==> src/rtl/conv_pkg.sv <==
// Shared constants and the result FIFO entry layout for the MAC result drain path.
package conv_pkg;
    localparam int ACC_W   = 25;
    localparam int OUT_W   = 8;
    localparam int INT_W   = ACC_W + 1;
    localparam int OUT_MAX = 127;
    localparam int OUT_MIN = -128;

    typedef struct packed {
        logic                    last;
        logic signed [OUT_W-1:0] data;
    } drain_entry_t;

    localparam int ENTRY_W = $bits(drain_entry_t);
endpackage

==> src/rtl/drain_fifo.sv <==
// Synchronous FIFO with a registered-storage head (no fall-through) and soft clear.
module drain_fifo #(
    parameter int DEPTH = 8,
    parameter int WIDTH = 9
) (
    input  logic             clk,
    input  logic             rst_n,
    input  logic             clr,
    input  logic             push,
    input  logic [WIDTH-1:0] push_data,
    input  logic             pop,
    output logic [WIDTH-1:0] head,
    output logic             empty,
    output logic             full,
    output logic             drop
);
    localparam int AW = $clog2(DEPTH);
    localparam logic [AW:0] FULL_CNT = (AW+1)'(DEPTH);

    logic [DEPTH-1:0][WIDTH-1:0] mem;
    logic [AW-1:0]               wr_ptr, rd_ptr;
    logic [AW:0]                 count;
    logic                        do_pop, do_push;

    assign empty   = (count == '0);
    assign full    = (count == FULL_CNT);
    assign do_pop  = pop & ~empty;
    // A pop frees the slot this cycle, so a push into a full FIFO still lands.
    assign do_push = push & (~full | do_pop);
    assign drop    = push & full & ~do_pop;
    assign head    = mem[rd_ptr];

    always_ff @(posedge clk or negedge rst_n) begin
        if (!rst_n) begin
            mem    <= '0;
            wr_ptr <= '0;
            rd_ptr <= '0;
            count  <= '0;
        end else if (clr) begin
            mem    <= '0;
            wr_ptr <= '0;
            rd_ptr <= '0;
            count  <= '0;
        end else begin
            if (do_push) begin
                mem[wr_ptr] <= push_data;
                wr_ptr      <= wr_ptr + 1'b1;
            end
            if (do_pop)
                rd_ptr <= rd_ptr + 1'b1;
            if (do_push && !do_pop)
                count <= count + 1'b1;
            else if (do_pop && !do_push)
                count <= count - 1'b1;
        end
    end
endmodule

==> src/rtl/mac_result_drain.sv <==
// MAC result drain: edge capture, round/shift/saturate pipeline, result FIFO, run flags.
// Define MAC_DRAIN_RELU_EN to clamp negative results to zero before saturation.
module mac_result_drain
    import conv_pkg::*;
#(
    parameter int FIFO_DEPTH = 8,
    parameter int CNT_W      = 16
) (
    input  logic                    clk,
    input  logic                    rst,
    input  logic signed [ACC_W-1:0] mac_out,
    input  logic                    mac_valid,
    input  logic                    start_conv,
    input  logic                    end_conv,
    input  logic [4:0]              cfg_shift,
    input  logic [CNT_W-1:0]        cfg_num_res,
    output logic signed [OUT_W-1:0] out_data,
    output logic                    out_valid,
    input  logic                    out_ready,
    output logic                    out_last,
    output logic                    done,
    output logic                    overflow,
    output logic                    sat_flag
);
    localparam int STAGES = 2;

    logic                    mac_valid_q;
    logic [STAGES:0]         vld_pipe;
    logic signed [ACC_W-1:0] s1_acc;
    logic signed [INT_W-1:0] s2_val;
    logic signed [OUT_W-1:0] s3_data;
    logic [4:0]              shift_q;
    logic [CNT_W-1:0]        num_q, res_cnt;

    logic                    capture, clip, fifo_empty, fifo_full, fifo_drop;
    logic signed [INT_W-1:0] rnd, sum, s2_nxt, clip_in;
    logic signed [OUT_W-1:0] s3_nxt;
    drain_entry_t            push_ent, head_ent;

    assign capture = mac_valid & ~mac_valid_q & start_conv & ~end_conv;

    always_comb begin
        rnd = '0;
        if (shift_q != 5'd0)
            rnd = INT_W'(1) << (shift_q - 5'd1);
        sum    = $signed({s1_acc[ACC_W-1], s1_acc}) + rnd;
        s2_nxt = sum >>> shift_q;
    end

    always_comb begin
        clip_in = s2_val;
`ifdef MAC_DRAIN_RELU_EN
        if (clip_in < 0)
            clip_in = '0;
`endif
        clip   = 1'b0;
        s3_nxt = clip_in[OUT_W-1:0];
        if (clip_in > OUT_MAX) begin
            s3_nxt = OUT_W'(OUT_MAX);
            clip   = 1'b1;
        end else if (clip_in < OUT_MIN) begin
            s3_nxt = OUT_W'(OUT_MIN);
            clip   = 1'b1;
        end
    end

    // last is tagged from the count of results ahead of this one, dropped ones included.
    assign push_ent.data = s3_data;
    assign push_ent.last = (num_q != '0) && (res_cnt == num_q - 1'b1);

    always_ff @(posedge clk or negedge rst) begin
        if (!rst) begin
            mac_valid_q <= 1'b0;
            vld_pipe    <= '0;
            s1_acc      <= '0;
            s2_val      <= '0;
            s3_data     <= '0;
            shift_q     <= '0;
            num_q       <= '0;
            res_cnt     <= '0;
            done        <= 1'b0;
            overflow    <= 1'b0;
            sat_flag    <= 1'b0;
        end else if (!start_conv) begin
            mac_valid_q <= 1'b0;
            vld_pipe    <= '0;
            s1_acc      <= '0;
            s2_val      <= '0;
            s3_data     <= '0;
            shift_q     <= cfg_shift;
            num_q       <= cfg_num_res;
            res_cnt     <= '0;
            done        <= 1'b0;
            overflow    <= 1'b0;
            sat_flag    <= 1'b0;
        end else begin
            mac_valid_q <= mac_valid;
            vld_pipe    <= {vld_pipe[STAGES-1:0], capture};
            if (capture)     s1_acc  <= mac_out;
            if (vld_pipe[0]) s2_val  <= s2_nxt;
            if (vld_pipe[1]) s3_data <= s3_nxt;
            if (vld_pipe[1] && clip) sat_flag <= 1'b1;
            if (vld_pipe[2]) res_cnt <= res_cnt + 1'b1;
            if (fifo_drop)   overflow <= 1'b1;
            if ((num_q != '0) && (res_cnt == num_q) && fifo_empty)
                done <= 1'b1;
        end
    end

    drain_fifo #(
        .DEPTH (FIFO_DEPTH),
        .WIDTH (ENTRY_W)
    ) u_fifo (
        .clk       (clk),
        .rst_n     (rst),
        .clr       (~start_conv),
        .push      (vld_pipe[2]),
        .push_data (push_ent),
        .pop       (out_ready),
        .head      (head_ent),
        .empty     (fifo_empty),
        .full      (fifo_full),
        .drop      (fifo_drop)
    );

    assign out_valid = ~fifo_empty;
    assign out_data  = head_ent.data;
    assign out_last  = head_ent.last;
endmodule

==> config.mk <==
export PLATFORM = asap7
export DESIGN_NAME = mac_result_drain
export DESIGN_NICKNAME = d
export VERILOG_FILES = /design/src/rtl/conv_pkg.sv /design/src/rtl/drain_fifo.sv /design/src/rtl/mac_result_drain.sv
export SDC_FILE = /design/constraint.sdc
export NUM_CORES = 1
export LEC_CHECK = 0
export ABC_CLOCK_PERIOD_IN_PS = 1270
export BUFFER_PORTS_ARGS = -buffer_cell BUFx4_ASAP7_75t_R
export CORE_AREA = 1.5 1.5 19.7 19.9
export CORNER = BC
export CTS_CLUSTER_DIAMETER = 50
export DETAILED_ROUTE_END_ITERATION = 10
export DIE_AREA = 0 0 21.2 21.4
export PLACE_DENSITY_LB_ADDON = 0.05
export REMOVE_ABC_BUFFERS = 1
export SYNTH_ARGS = -nofsm -noshare
export SYNTH_HDL_FRONTEND = slang
export SYNTH_HIERARCHICAL = 1
export SYNTH_MINIMUM_KEEP_SIZE = 0
export SYNTH_SLANG_ARGS = --single-unit
==> constraint.sdc <==
# times in ps, capacitances in fF
create_clock -name clk -period 1270 [get_ports clk]
set_input_delay 127 -clock clk [delete_from_list [all_inputs] [get_ports clk]]
set_output_delay 127 -clock clk [all_outputs]
set_load 2 [all_outputs]
Yosys cells after proc, flatten, opt, wreduce, memory -nomap -nowiden
Cells that the tools add are included.
{"block": "classes", "addsub": 8, "order_cmp": 5, "n_eq_ne": 13, "n_shift": 2, "mux": 35, "bitwise_logic": 13, "n_reduce_logical": 12}
{"cell": "$mux 72", "count": 2}
{"cell": "$mux 26", "count": 3}
{"cell": "$bwmux 72", "count": 1}
{"cell": "$mux 25", "count": 2}
{"cell": "$eq 16x16->1", "count": 2}
{"cell": "$mux 16", "count": 2}
{"cell": "$mux 8", "count": 4}
{"cell": "$bmux 9 s3", "count": 1}
{"cell": "$demux 9 s3", "count": 1}
{"cell": "$add 25x26->26", "count": 1}
{"cell": "$gt 26x8->1 const B", "count": 1}
{"cell": "$lt 26x8->1 const B", "count": 1}
{"cell": "$shl 1x5->26 const A", "count": 1}
{"cell": "$sshr 26x5->26", "count": 1}
{"cell": "$mux 9", "count": 2}
{"cell": "$ne 2x1->1 const B", "count": 9}
{"cell": "$add 16x1->16 const B", "count": 1}
{"cell": "$reduce_bool 16->1", "count": 1}
{"cell": "$sub 16x1->16 const B", "count": 1}
{"cell": "$mux 3", "count": 5}
{"cell": "$mux 4", "count": 3}
{"cell": "$mux 1", "count": 9}
{"cell": "$lt 3x4->1 const B", "count": 2}
{"cell": "$and 1x1->1", "count": 7}
{"cell": "13 further kinds", "count": 25}
{"block": "word_totals", "reg_bits": 185, "output_inout_bits": 13}

Depth between registers and ports, before layout
Gate-level depths: netlist of run 1.
{"block": "depth", "ltp_word": 10, "mapped_depth": 20}

Hierarchy
The synthesis of run 1 kept the hierarchy.
{"module": "mac_result_drain", "instances": 1, "cells_each": 1176, "area_each_um2": 151.005, "seq_area_each_um2": 38.666}
{"module": "drain_fifo", "instances": 1, "cells_each": 497, "area_each_um2": 70.975, "seq_area_each_um2": 31.085}

Least setup slack after synthesis of run 1
No wires, ideal clock.
{"block": "synth_timing", "path_type": "reg2reg", "from": "register shift_q[1]", "to": "register s2_val[1] (netlist: clip_in[1])", "setup_time_ps": 5.9, "arrival_time_ps": 501.5, "required_time_ps": 1264.1, "path_slack_ps": 762.6, "stages_incl_launch_ff": 20, "cell_sequence": "DFFASRHQNx1 > BUFx6f > BUFx6f > BUFx2 > BUFx2 > BUFx2 > BUFx2 > AND5x1 > FAx1 > OR5x1 > AO32x1 > AO211x2 > AO211x2 > AO211x2 > AND2x2 > OR3x1 > AO31x2 > OA211x2 > OR3x1 > AO222x2"}
{"block": "synth_via", "elab_chain_len": 7, "elab_cells_between_ends": 8, "classes_between": "add/sub: 2; shift: 2; mux: 3; reduce/logical: 1"}
{"item": "start: declaration", "line": "mac_result_drain.sv:32", "source": "logic [4:0] shift_q;"}
{"item": "start signal: assignment", "line": "mac_result_drain.sv:90", "source": "shift_q <= cfg_shift;"}
{"item": "$sub 5x1->5", "line": "mac_result_drain.sv:45", "source": "rnd = INT_W'(1) << (shift_q - 5'd1);"}
{"item": "$shl 1x5->26", "line": "mac_result_drain.sv:45"}
{"item": "$mux 26", "line": "mac_result_drain.sv:44", "source": "if (shift_q != 5'd0)"}
{"item": "$add 25x26->26", "line": "mac_result_drain.sv:46", "source": "sum = $signed({s1_acc[ACC_W-1], s1_acc}) + rnd;"}
{"item": "$sshr 26x5->26 (*)", "line": "mac_result_drain.sv:47", "source": "s2_nxt = sum >>> shift_q;"}
{"item": "$mux 26 (*)", "line": "mac_result_drain.sv:100", "source": "if (vld_pipe[0]) s2_val <= s2_nxt;"}
{"item": "$mux 26 (*)", "line": "mac_result_drain.sv:84", "source": "end else if (!start_conv) begin"}
{"item": "end signal: assignment", "line": "mac_result_drain.sv:100"}
{"item": "end: declaration", "line": "mac_result_drain.sv:30", "source": "logic signed [INT_W-1:0] s2_val;"}
Mark *: on every way between the ends. The rest lies on a longest branch, timed or not. The select of a mux whose other input is x is not followed.
A chain may end at the register's enable or synchronous reset.

Final worst setup path of run 1
{"block": "layout_timing", "from": "register shift_q[1]", "to": "register s2_val[2] (netlist: clip_in[2])"}
The elaborated chain is that of the path after synthesis.

==> results.sh, run 1 <==
export IMPL_postSynthCellCount=1673
export IMPL_cts_setup_buffers=0
export IMPL_drcViolationCount=0
export IMPL_clk_insertion_delay_late_ps=69
export IMPL_fillerInstances=1781
export IMPL_yosysMostFrequentCell="DFFASRHQNx1"
export IMPL_slowest_stage="INVx2"
export IMPL_route_m3_wl_mm=2.670
export IMPL_vdd_ir_drop_worst_uv=919.6
export IMPL_post_route_period_util_pct=44.25
export IMPL_final_min_clock_period_ps=562.0
export IMPL_fraction_of_the_yosys_area_taken_by_sequential_cells_pct=31.42
export IMPL_cts_buffer_depth=2
export IMPL_yosysTopAreaCellShare_pct=31.42
export IMPL_yosysTopAreaCell="DFFASRHQNx1"
export IMPL_report_final_slew_viol_count=0
export IMPL_totalWireLength_mm=4.972
export IMPL_layout_setup_ws_ps=708.0
export IMPL_pd_cells_nw_per_um2=2212
export IMPL_clock_tree_root_cell="BUFx4"
export IMPL_min_delay_path_class="reg2reg"
export IMPL_worstSetupStartpointType="flop"
export IMPL_rsz0062_at_grt="false"
export IMPL_ys_top_cells_by_area="DFFASRHQNx1 31%, NAND2x1 6.4%, AO21x1 5.2%, OA211x2 5.0%, XNOR2x2 5.0%"
export IMPL_top_level_ports=65
export IMPL_crit_path_max_incr_delay_ps=75
export IMPL_yosys_register_bits=184
export IMPL_numClockSinks=184
export IMPL_routedLengthm2_mm=1.631
export IMPL_cts_tree="done"
export IMPL_timing_max_slew_rel_slack_pct=20.02
export IMPL_std_cell_rows=67
export IMPL_sequential_cell_area_in_the_final_layout_um2=69.75
export IMPL_vias=16787
export IMPL_worst_hold_path_num_cells=1
export IMPL_path_depth=13
export IMPL_finalSetupViolations=0
export IMPL_grt_max_degree=138
export IMPL_placement_cell_area_um2=230.5
export IMPL_post_synth_instance_area_um2=222.0
export IMPL_max_freq_mhz=1779
export IMPL_cts_buffers=17
export IMPL_power_mw=0.5235
export IMPL_finalHoldViolCount=0
export IMPL_area_growth_pct=6.620
export IMPL_drive_above_1_share_pct=28.56
export IMPL_dp_hpwl_mm=3.582
export IMPL_post_place_cells=1944
export IMPL_drtPass1Iterations=4
export IMPL_yosys_warnings=33
export IMPL_synth_top_cells_by_count="184 x DFFASRHQNx1, 162 x NAND2x1, 135 x INVx1, 133 x AO21x1, 95 x OA211x2"
export IMPL_detailedRoute_firstIterationViolations=539
export IMPL_synth_ff_type="DFFASRHQNx1"
export IMPL_floorplan_initialDensity_pct=67.63
export IMPL_detail_route_wl_per_cell_um=2.516
export IMPL_cp_buffers_inverters=2
export IMPL_finalSetupTns_ps=0
export IMPL_die_area_um2=453.7
export IMPL_m4WireLength_um=491
export IMPL_floorplan_die_height_um=21.40
export IMPL_floorplan_core_area_um2=328.2
export IMPL_leakagePower_nw=132.6
export IMPL_worst_r2r_path_depth=13
export IMPL_finalInstanceArea_um2=236.7
export IMPL_async_reset_ff_share_pct=100.0
export IMPL_portBuffers=64
export IMPL_cell_occurring_most_often_along_the_worst_timing_path="AO221x1"
export IMPL_post_drt_via_cell_ratio=8.495
export IMPL_critical_path_class="reg2reg"
export IMPL_avgSynthCellArea_um2=0.1327
export IMPL_post_synth_num_cell_types=60
export IMPL_grt_pass1_vias=14897
export IMPL_critical_path_top_delay_family="compound AO/OA/AOI/OAI gates"
export IMPL_cts_max_level=4
export IMPL_worst_setup_hold_path_clk_slew_ps=15
export IMPL_gp_routability_congestion=0.6039
export IMPL_status="completed"
export IMPL_fp_dieW_um=21.20
export IMPL_ant_nets=0
export IMPL_timing_critical_path_required_ps=1320
export IMPL_timing_critical_path_cells="BUFx3 -> INVx2 -> NAND2x1 -> AO221x1 -> AO211x2 -> AO221x1 -> AO211x2 -> OA211x2 -> NOR2x1 -> OR2x2 -> AO32x1 -> AOI21x1 -> AO221x1"
export IMPL_drv_max_cap_violation_count=0
export IMPL_postCtsHoldBufs=0
export IMPL_postCtsResizedCells=0
export IMPL_grt_total_usage_pct=12.96
export IMPL_gr_total_overflow=0
export IMPL_tightest_slew_ps=255.9
export IMPL_instances_no_fill=1976
export IMPL_finish_net_count=1882
export IMPL_timing_critical_path_fanout_max=56
export IMPL_multiInputGateArea_um2=135.3
export IMPL_placement_setup_worst_slack_ps=736.0
export IMPL_critical_path_endpoint_type="flop"
export IMPL_wire_length_of_the_first_global_routing_pass_mm=7.727
export IMPL_diodes=0
export IMPL_fin_worst_skew_ps=7.847
export IMPL_crit_arrival_ps=612
[area by class of cell]
class | count | share of cell area (%)
clock inverter | 14 | 1.097
clock buffer | 18 | 1.497
tap | 134 | 1.651
timing repair buffer | 75 | 3.191
inverter | 136 | 2.526
tie | 184 | 3.400
sequential | 184 | 29.47
multi-input combinational | 1231 | 57.17
[state kept, by name, summed over array words and instances, names as in the netlist]
register and count:
clip_in 25, done 1, mac_valid_q 1, num_q 16, overflow 1, res_cnt 16
s1_acc 25, s3_data 8, sat_flag 1, shift_q 5, u_fifo/count 4, u_fifo/mem 72
u_fifo/rd_ptr 3, u_fifo/wr_ptr 3, vld_pipe 3
[worst paths after layout]
kind                              from           to  slack [ps]
max                         shift_q[1]   clip_in[2]         708
min                        clip_in[24]  clip_in[24]          40
max reg2reg                 shift_q[1]   clip_in[2]         708
min reg2reg                clip_in[24]  clip_in[24]          40
max in group asynchronous          rst   clip_in[7]        1046
min in group asynchronous          rst    s1_acc[1]          73
[layer usage]
metal  track usage, %  part of all wire [%]
M6                  0                     0
M3              29.04                    54
M4              2.214                   9.9
M5              3.711                   3.6
M2              27.66                    33
M7                  0                     0
[cell usage in the layout, fill, tap and decap left out, drive strengths merged, types with 15 or more instances in the layout]
| cell | n |
|---|---|
| TIEHI | 184 |
| OR2 | 38 |
| XNOR2 | 72 |
| AND5 | 19 |
| OAI21 | 52 |
| INV | 145 |
| OA21 | 56 |
| AND2 | 90 |
| NOR3 | 27 |
| AND4 | 30 |
| AND3 | 90 |
| OA211 | 95 |
| AOI21 | 25 |
| OR5 | 15 |
| BUF | 93 |
| NAND2 | 164 |
| AO32 | 17 |
| OR3 | 94 |
| AO221 | 24 |
| OR4 | 47 |
| NOR2 | 38 |
| AO21 | 136 |
| DFFASRHQN | 184 |
[report_power, final]
part	internal, mW	switching, mW	leakage, nW
sequential	0.137	0.0123	18.8
clock	0.0877	0.0972	4.60
combinational	0.0851	0.104	109
[cell families after synthesis]
family | count (synthesis) | synth area share [%]
other cells | 2 | 0.03941
xor+xnor | 84 | 6.095
compound gates | 489 | 26.52
fa+ha+maj | 3 | 0.2102
flops | 184 | 31.42
simple gates | 655 | 28.12
buf+inv | 256 | 7.586
[per-stage QoR]
stage	hold WS, ps	util [%]
after floorplan	37.11	-
after global placement	38.21	70.24
after detailed placement	40.02	70.24
after CTS	40.15	72.11
after global routing	41.73	72.11
final	39.96	72.11
(Power assumes the default switching activity.)
==> run 2, diff against run 1 <==
- ABC_AREA: not set -> 1
- ABC_CLOCK_PERIOD_IN_PS: 1270 -> 520
- CORE_AREA: 1.5 1.5 19.7 19.9 -> 1.5 1.5 19.8 20
- DIE_AREA: 0 0 21.2 21.4 -> 0 0 21.3 21.5
- clock period: 1270 -> 520 ps (I/O delays scaled with it)
==> results.sh, run 2 <==
export IMPL_fp_dieW_um=21.30
export IMPL_dp_hpwl_mm=3.521
export IMPL_ant_nets=0
export IMPL_numClockSinks=184
export IMPL_gp_routability_congestion=0.6161
export IMPL_cell_occurring_most_often_along_the_worst_timing_path="OAI21x1"
export IMPL_worstSetupStartpointType="flop"
export IMPL_finish_net_count=1913
export IMPL_cts_tree="done"
export IMPL_grt_pass1_vias=13849
export IMPL_mostFrequentLayoutCell="INVx1"
export IMPL_portBuffers=64
export IMPL_worstReg2RegStart="shift_q[3]"
export IMPL_post_drt_via_cell_ratio=7.601
export IMPL_finalSetupTns_ps=0
export IMPL_tightest_slew_ps=274.4
export IMPL_post_synth_num_cell_types=46
export IMPL_postCtsHoldBufs=4
export IMPL_path_depth=15
export IMPL_timing_critical_path_cells="BUFx6f -> INVx2 -> NOR2x1 -> NAND2x1 -> NOR2x1 -> XOR2x2 -> NAND3x1 -> OAI21x1 -> AOI21x1 -> OAI21x1 -> NAND3x1 -> AO21x1 -> AND2x4 -> AOI21x1 -> OAI21x1"
export IMPL_grt_total_usage_pct=12.18
export IMPL_top_level_ports=65
export IMPL_synth_top_cells_by_count="250 x INVx1, 184 x DFFASRHQNx1, 153 x AO21x1, 151 x NAND2x1"
export IMPL_wire_length_of_the_first_global_routing_pass_mm=7.196
export IMPL_drive_above_1_share_pct=17.19
export IMPL_cts_buffers=17
export IMPL_slowest_stage="AO21x1"
export IMPL_cts_max_level=4
export IMPL_vias=15271
export IMPL_finalInstanceArea_um2=230.6
export IMPL_gr_total_overflow=0
export IMPL_failed_checks="hold timing"
export IMPL_worst_setup_hold_path_clk_slew_ps=14
export IMPL_cts_buffer_depth=2
export IMPL_floorplan_die_height_um=21.50
export IMPL_crit_arrival_ps=524
export IMPL_instances_no_fill=2009
export IMPL_timing_max_slew_rel_slack_pct=14.26
export IMPL_clock_tree_root_cell="BUFx4"
export IMPL_critical_path_reg2reg_endpoint="clip_in[3]"
export IMPL_status="finished, violations left"
export IMPL_post_place_cells=1959
export IMPL_yosysTopAreaCell="DFFASRHQNx1"
export IMPL_drcViolationCount=0
export IMPL_post_route_period_util_pct=90.43
export IMPL_rsz0062_at_grt="false"
export IMPL_placement_cell_area_um2=223.1
export IMPL_post_synth_instance_area_um2=208.4
export IMPL_floorplan_core_area_um2=335.1
export IMPL_yosysMostFrequentCell="INVx1"
export IMPL_yosys_register_bits=184
export IMPL_finalSetupViolations=0
export IMPL_std_cell_rows=68
export IMPL_area_growth_pct=10.66
export IMPL_timing_critical_path_required_ps=573
export IMPL_timing_critical_path_fanout_max=29
export IMPL_postCtsResizedCells=0
export IMPL_pd_cells_nw_per_um2=5776
export IMPL_worst_r2r_path_depth=15
export IMPL_largest_register="u_fifo/mem"
export IMPL_detailedRoute_firstIterationViolations=302
export IMPL_critical_path_class="reg2reg"
export IMPL_floorplan_initialDensity_pct=62.19
export IMPL_ys_top_cells_by_area="DFFASRHQNx1 33%, AOI21x1 8.1%, OAI21x1 8.1%, AO21x1 6.4%, NAND2x1 6.3%"
export IMPL_report_final_slew_viol_count=0
export IMPL_fraction_of_the_yosys_area_taken_by_sequential_cells_pct=33.47
export IMPL_drtPass1Iterations=4
export IMPL_power_mw=1.332
export IMPL_min_delay_path_class="in2async"
export IMPL_finalHoldViolCount=1
export IMPL_cp_buffers_inverters=2
export IMPL_yosysTopAreaCellShare_pct=33.47
export IMPL_fin_worst_skew_ps=7.684
export IMPL_largest_register_ff_count=72
export IMPL_crit_path_max_incr_delay_ps=51
export IMPL_rrSetupSlack_ps=50
export IMPL_postSynthCellCount=1625
export IMPL_leakagePower_nw=116.2
export IMPL_drv_max_cap_violation_count=0
export IMPL_yosys_warnings=33
export IMPL_final_min_clock_period_ps=470.2
export IMPL_mostFrequentLayoutCells="249 x INVx1, 184 x DFFASRHQNx1, 184 x TIEHIx1, 153 x AO21x1, 151 x NAND2x1"
export IMPL_max_freq_mhz=2127
export IMPL_vdd_ir_drop_worst_uv=2908
export IMPL_avgSynthCellArea_um2=0.1283
export IMPL_critical_path_top_delay_family="simple AND/OR/NAND/NOR gates"
export IMPL_finalHoldWorstSlack_ps=-1.226
export IMPL_critical_path_endpoint_type="flop"
export IMPL_async_reset_ff_share_pct=100.0
export IMPL_clk_insertion_delay_late_ps=70
export IMPL_synth_ff_type="DFFASRHQNx1"
export IMPL_cts_setup_buffers=0
export IMPL_detail_route_wl_per_cell_um=2.292
export IMPL_diodes=0
export IMPL_grt_max_degree=95
export IMPL_totalWireLength_mm=4.605
export IMPL_die_area_um2=458.0
export IMPL_post_route_util_pct=68.82
## run 2: kinds of logic (layout without fill, tap and decap cells)
logic type | after synthesis | count (layout) | synth area share (%)
flops | 184 | 184 | 33.47
other cells | 2 | 184 | 0.04198
fa+ha+maj | 3 | 3 | 0.2239
compound gates | 589 | 589 | 31.63
simple gates | 473 | 473 | 22.79
xor+xnor | 48 | 48 | 3.715
buf+inv | 326 | 392 | 8.136
## run 2: cell type report
cell class                 count  area [um2]
clock buffer                  21       4.126
clock inverter                11       2.056
fill                        1911       104.5
inverter                     265       11.91
multi-input combinational   1113       121.6
sequential                   184       69.75
tap                          136       3.966
tie                          184       8.048
timing repair buffer          95       9.156
## run 2: stage by stage
step	hold slack, ps	worst slack (ps)
finish	-1.226	49.76
global route	0.04839	43.79
CTS	0.1469	66.76
floorplan	35.10	-84.45
detailed placement	40.26	70.33
global placement	39.74	75.57
## run 2: worst max-delay path by stage
stage,start,endpoint,slack [ps]
floorplan,shift_q[0],clip_in[0],-84
global placement,shift_q[2],clip_in[6],76
detailed placement,shift_q[2],clip_in[8],70
CTS,shift_q[2],clip_in[3],67
global route,shift_q[0],clip_in[6],44
finish,shift_q[3],clip_in[3],50
## run 2: per-layer routing
layer  track usage, %  wire length (um)
M7                  0                 0
M6                  0                 0
M5              2.255                99
M4              2.378               428
M3              26.83              2449
M2              27.52              1627
## run 2: where the power goes
part	internal, mW	leakage [nW]	total (mW)	switching [mW]
sequential	0.342	18.8	0.370	0.0285
combinational	0.193	92.5	0.496	0.303
clock	0.240	4.87	0.466	0.226
total	0.775	116	1.33	0.557
==> run 3, diff against run 2 <==
- BUFFER_PORTS_ARGS: -buffer_cell BUFx4_ASAP7_75t_R -> -buffer_cell BUFx2_ASAP7_75t_R
==> results.sh, run 3 (synthesis results as in run 2) <==
export IMPL_routedLengthm2_mm=1.614
export IMPL_finalInstanceArea_um2=231.9
export IMPL_postCtsResizedCells=0
export IMPL_worst_hold_path_num_cells=3
export IMPL_finish_net_count=1946
export IMPL_die_area_um2=458.0
export IMPL_pd_cells_nw_per_um2=5665
export IMPL_numClockSinks=184
export IMPL_timing_max_slew_rel_slack_pct=7.863
export IMPL_drcViolationCount=0
export IMPL_drv_max_cap_violation_count=0
export IMPL_finalHoldViolCount=0
export IMPL_portBuffers=64
export IMPL_floorplan_die_height_um=21.50
export IMPL_fp_dieW_um=21.30
export IMPL_diodes=0
export IMPL_clk_insertion_delay_late_ps=67
export IMPL_comb_power_share_pct=37.4
export IMPL_cts_setup_buffers=0
export IMPL_report_final_slew_viol_count=0
export IMPL_fin_worst_skew_ps=6.441
export IMPL_crit_path_max_incr_delay_ps=57
export IMPL_floorplan_core_area_um2=335.1
export IMPL_tightest_slew_ps=294.8
export IMPL_internal_power_consumption_mw=0.7368
export IMPL_grt_total_usage_pct=12.43
export IMPL_route_m3_wl_mm=2.513
export IMPL_clock_tree_root_cell="BUFx4"
export IMPL_floorplan_initialDensity_pct=62.19
export IMPL_max_freq_mhz=2180
export IMPL_detail_route_wl_per_cell_um=2.292
export IMPL_mostFrequentLayoutCell="INVx1"
export IMPL_drtPass1Iterations=4
export IMPL_totalWireLength_mm=4.681
export IMPL_largest_register_ff_count=72
export IMPL_ant_nets=0
export IMPL_crit_arrival_ps=509
export IMPL_instances_no_fill=2042
export IMPL_finalSetupViolations=0
export IMPL_cts_buffer_depth=2
export IMPL_critical_path_top_delay_family="simple AND/OR/NAND/NOR gates"
export IMPL_wire_length_of_the_first_global_routing_pass_mm=7.329
export IMPL_worstSetupStartpointType="flop"
export IMPL_leakagePower_nw=115.4
export IMPL_post_route_util_pct=69.20
export IMPL_m4WireLength_um=437
export IMPL_timing_critical_path_required_ps=570
export IMPL_fillerInstances=1882
export IMPL_post_place_cells=1963
export IMPL_cp_buffers_inverters=2
export IMPL_largest_register="u_fifo/mem"
export IMPL_final_min_clock_period_ps=458.7
export IMPL_min_delay_path_class="in2reg"
export IMPL_finalSetupTns_ps=0
export IMPL_gp_routability_congestion=0.6192
export IMPL_grt_pass1_vias=14096
export IMPL_critical_path_class="reg2reg"
export IMPL_power_share_switching_pct=43.90
export IMPL_rsz0062_at_grt="false"
export IMPL_net_switching_power_mw=0.5768
export IMPL_power_frac_clock_pct=34.5
export IMPL_worst_r2r_path_depth=14
export IMPL_vdd_ir_drop_worst_uv=2571
export IMPL_cts_tree="done"
export IMPL_status="completed"
export IMPL_critical_path_endpoint_type="flop"
export IMPL_drive_above_1_share_pct=18.63
export IMPL_vias=15412
export IMPL_cell_occurring_most_often_along_the_worst_timing_path="OAI21x1"
export IMPL_dp_hpwl_mm=3.582
export IMPL_share_seq_of_total_power_pct=28.1
export IMPL_grt_max_degree=130
export IMPL_rrSetupSlack_ps=61
export IMPL_hold_end="shift_q[0]"
export IMPL_area_growth_pct=11.26
export IMPL_critical_path_reg2reg_endpoint="clip_in[22]"
export IMPL_cts_max_level=4
export IMPL_std_cell_rows=68
export IMPL_slowest_stage="DFFASRHQNx1"
export IMPL_post_drt_via_cell_ratio=7.548
export IMPL_placement_cell_area_um2=221.5
export IMPL_post_route_period_util_pct=88.21
export IMPL_gr_total_overflow=0
export IMPL_mostFrequentLayoutCells="249 x INVx1, 184 x DFFASRHQNx1, 184 x TIEHIx1, 153 x AO21x1, 151 x NAND2x1"
export IMPL_worst_setup_hold_path_clk_slew_ps=19
export IMPL_top_level_ports=65
export IMPL_worstReg2RegStart="shift_q[2]"
export IMPL_timing_critical_path_cells="BUFx3 -> NOR2x1 -> NAND2x1 -> NOR2x1 -> XOR2x2 -> NAND3x1 -> OAI21x1 -> AOI21x1 -> OAI21x1 -> NAND3x1 -> AND2x4 -> AO21x1 -> INVx4 -> OAI21x1"
export IMPL_cts_buffers=17
export IMPL_timing_critical_path_fanout_max=26
export IMPL_detailedRoute_firstIterationViolations=298
export IMPL_worst_hold_startpoint="cfg_shift[0]"
==> run 3: cell count changes in the layout (fill, tap and decap cells not counted), moves of 3 or more <==
cell / change
BUFx8: -3
CKINVDCx8: +3
BUFx4: -63
BUFx3: +6
BUFx2: +92
==> run 3: what timing repair did <==
action | 4_1_cts | 5_1_grt
hold endpoints to repair | 47 | 0
hold buffers | 47 | 0
endpoints found under the setup margin | 0 | 0
==> run 3: tightest hold or removal path, cell delays in order <==
cell    delay [ps]
BUFx2           10
BUFx2           13
AO21x1          14
==> run 3: through the flow <==
stage / power (mW) / setup slack, ps / hold WS (ps)
finish: 1.314 / 61.32 / 7.714
global route: 1.356 / 49.62 / 4.865
detailed placement: 0.8579 / 75.11 / 40.66
floorplan: 0.7837 / -84.45 / 35.10
global placement: 0.8544 / 81.59 / 39.77
CTS: 1.315 / 71.67 / 5.326
==> run 3: power by group through the flow <==
stage | registers (mW) | logic (mW) | clock network (mW)
after CTS | 0.370 | 0.489 | 0.456
after global placement | 0.378 | 0.477 | 0
after global routing | 0.371 | 0.512 | 0.473
after detailed placement | 0.378 | 0.480 | 0
final | 0.370 | 0.491 | 0.453
after floorplan | 0.397 | 0.387 | 0
==> run 3: how the worst max path moves through the flow <==
stage	startpoint	end	slack (ps)	cells after the start
after floorplan	shift_q[0]	clip_in[0]	-84	19
after global placement	shift_q[2]	clip_in[5]	82	15
after detailed placement	shift_q[2]	clip_in[22]	75	14
after CTS	shift_q[2]	clip_in[22]	72	14
after global routing	shift_q[2]	clip_in[3]	50	19
final	shift_q[2]	clip_in[22]	61	14
==> run 3: layout make-up <==
type / instances / area, um2 / share of cell area [%]
multi-input combinational: 1113 / 121.6 / 52.45
sequential: 184 / 69.75 / 30.08
inverter: 265 / 11.91 / 5.137
timing repair buffer: 128 / 9.667 / 4.169
tie: 184 / 8.048 / 3.471
tap: 136 / 3.966 / 1.710
clock inverter: 15 / 3.558 / 1.534
clock buffer: 17 / 3.368 / 1.452
==> run 3: metal layers <==
layer	up-vias	track usage (%)	part of all wire, %
M4	102	1.958	9.3
M6	0	0	0
M3	920	27.63	54
M7	-	0	0
M2	8589	27.69	34
M5	0	2.854	2.5
M1	5801	-	-
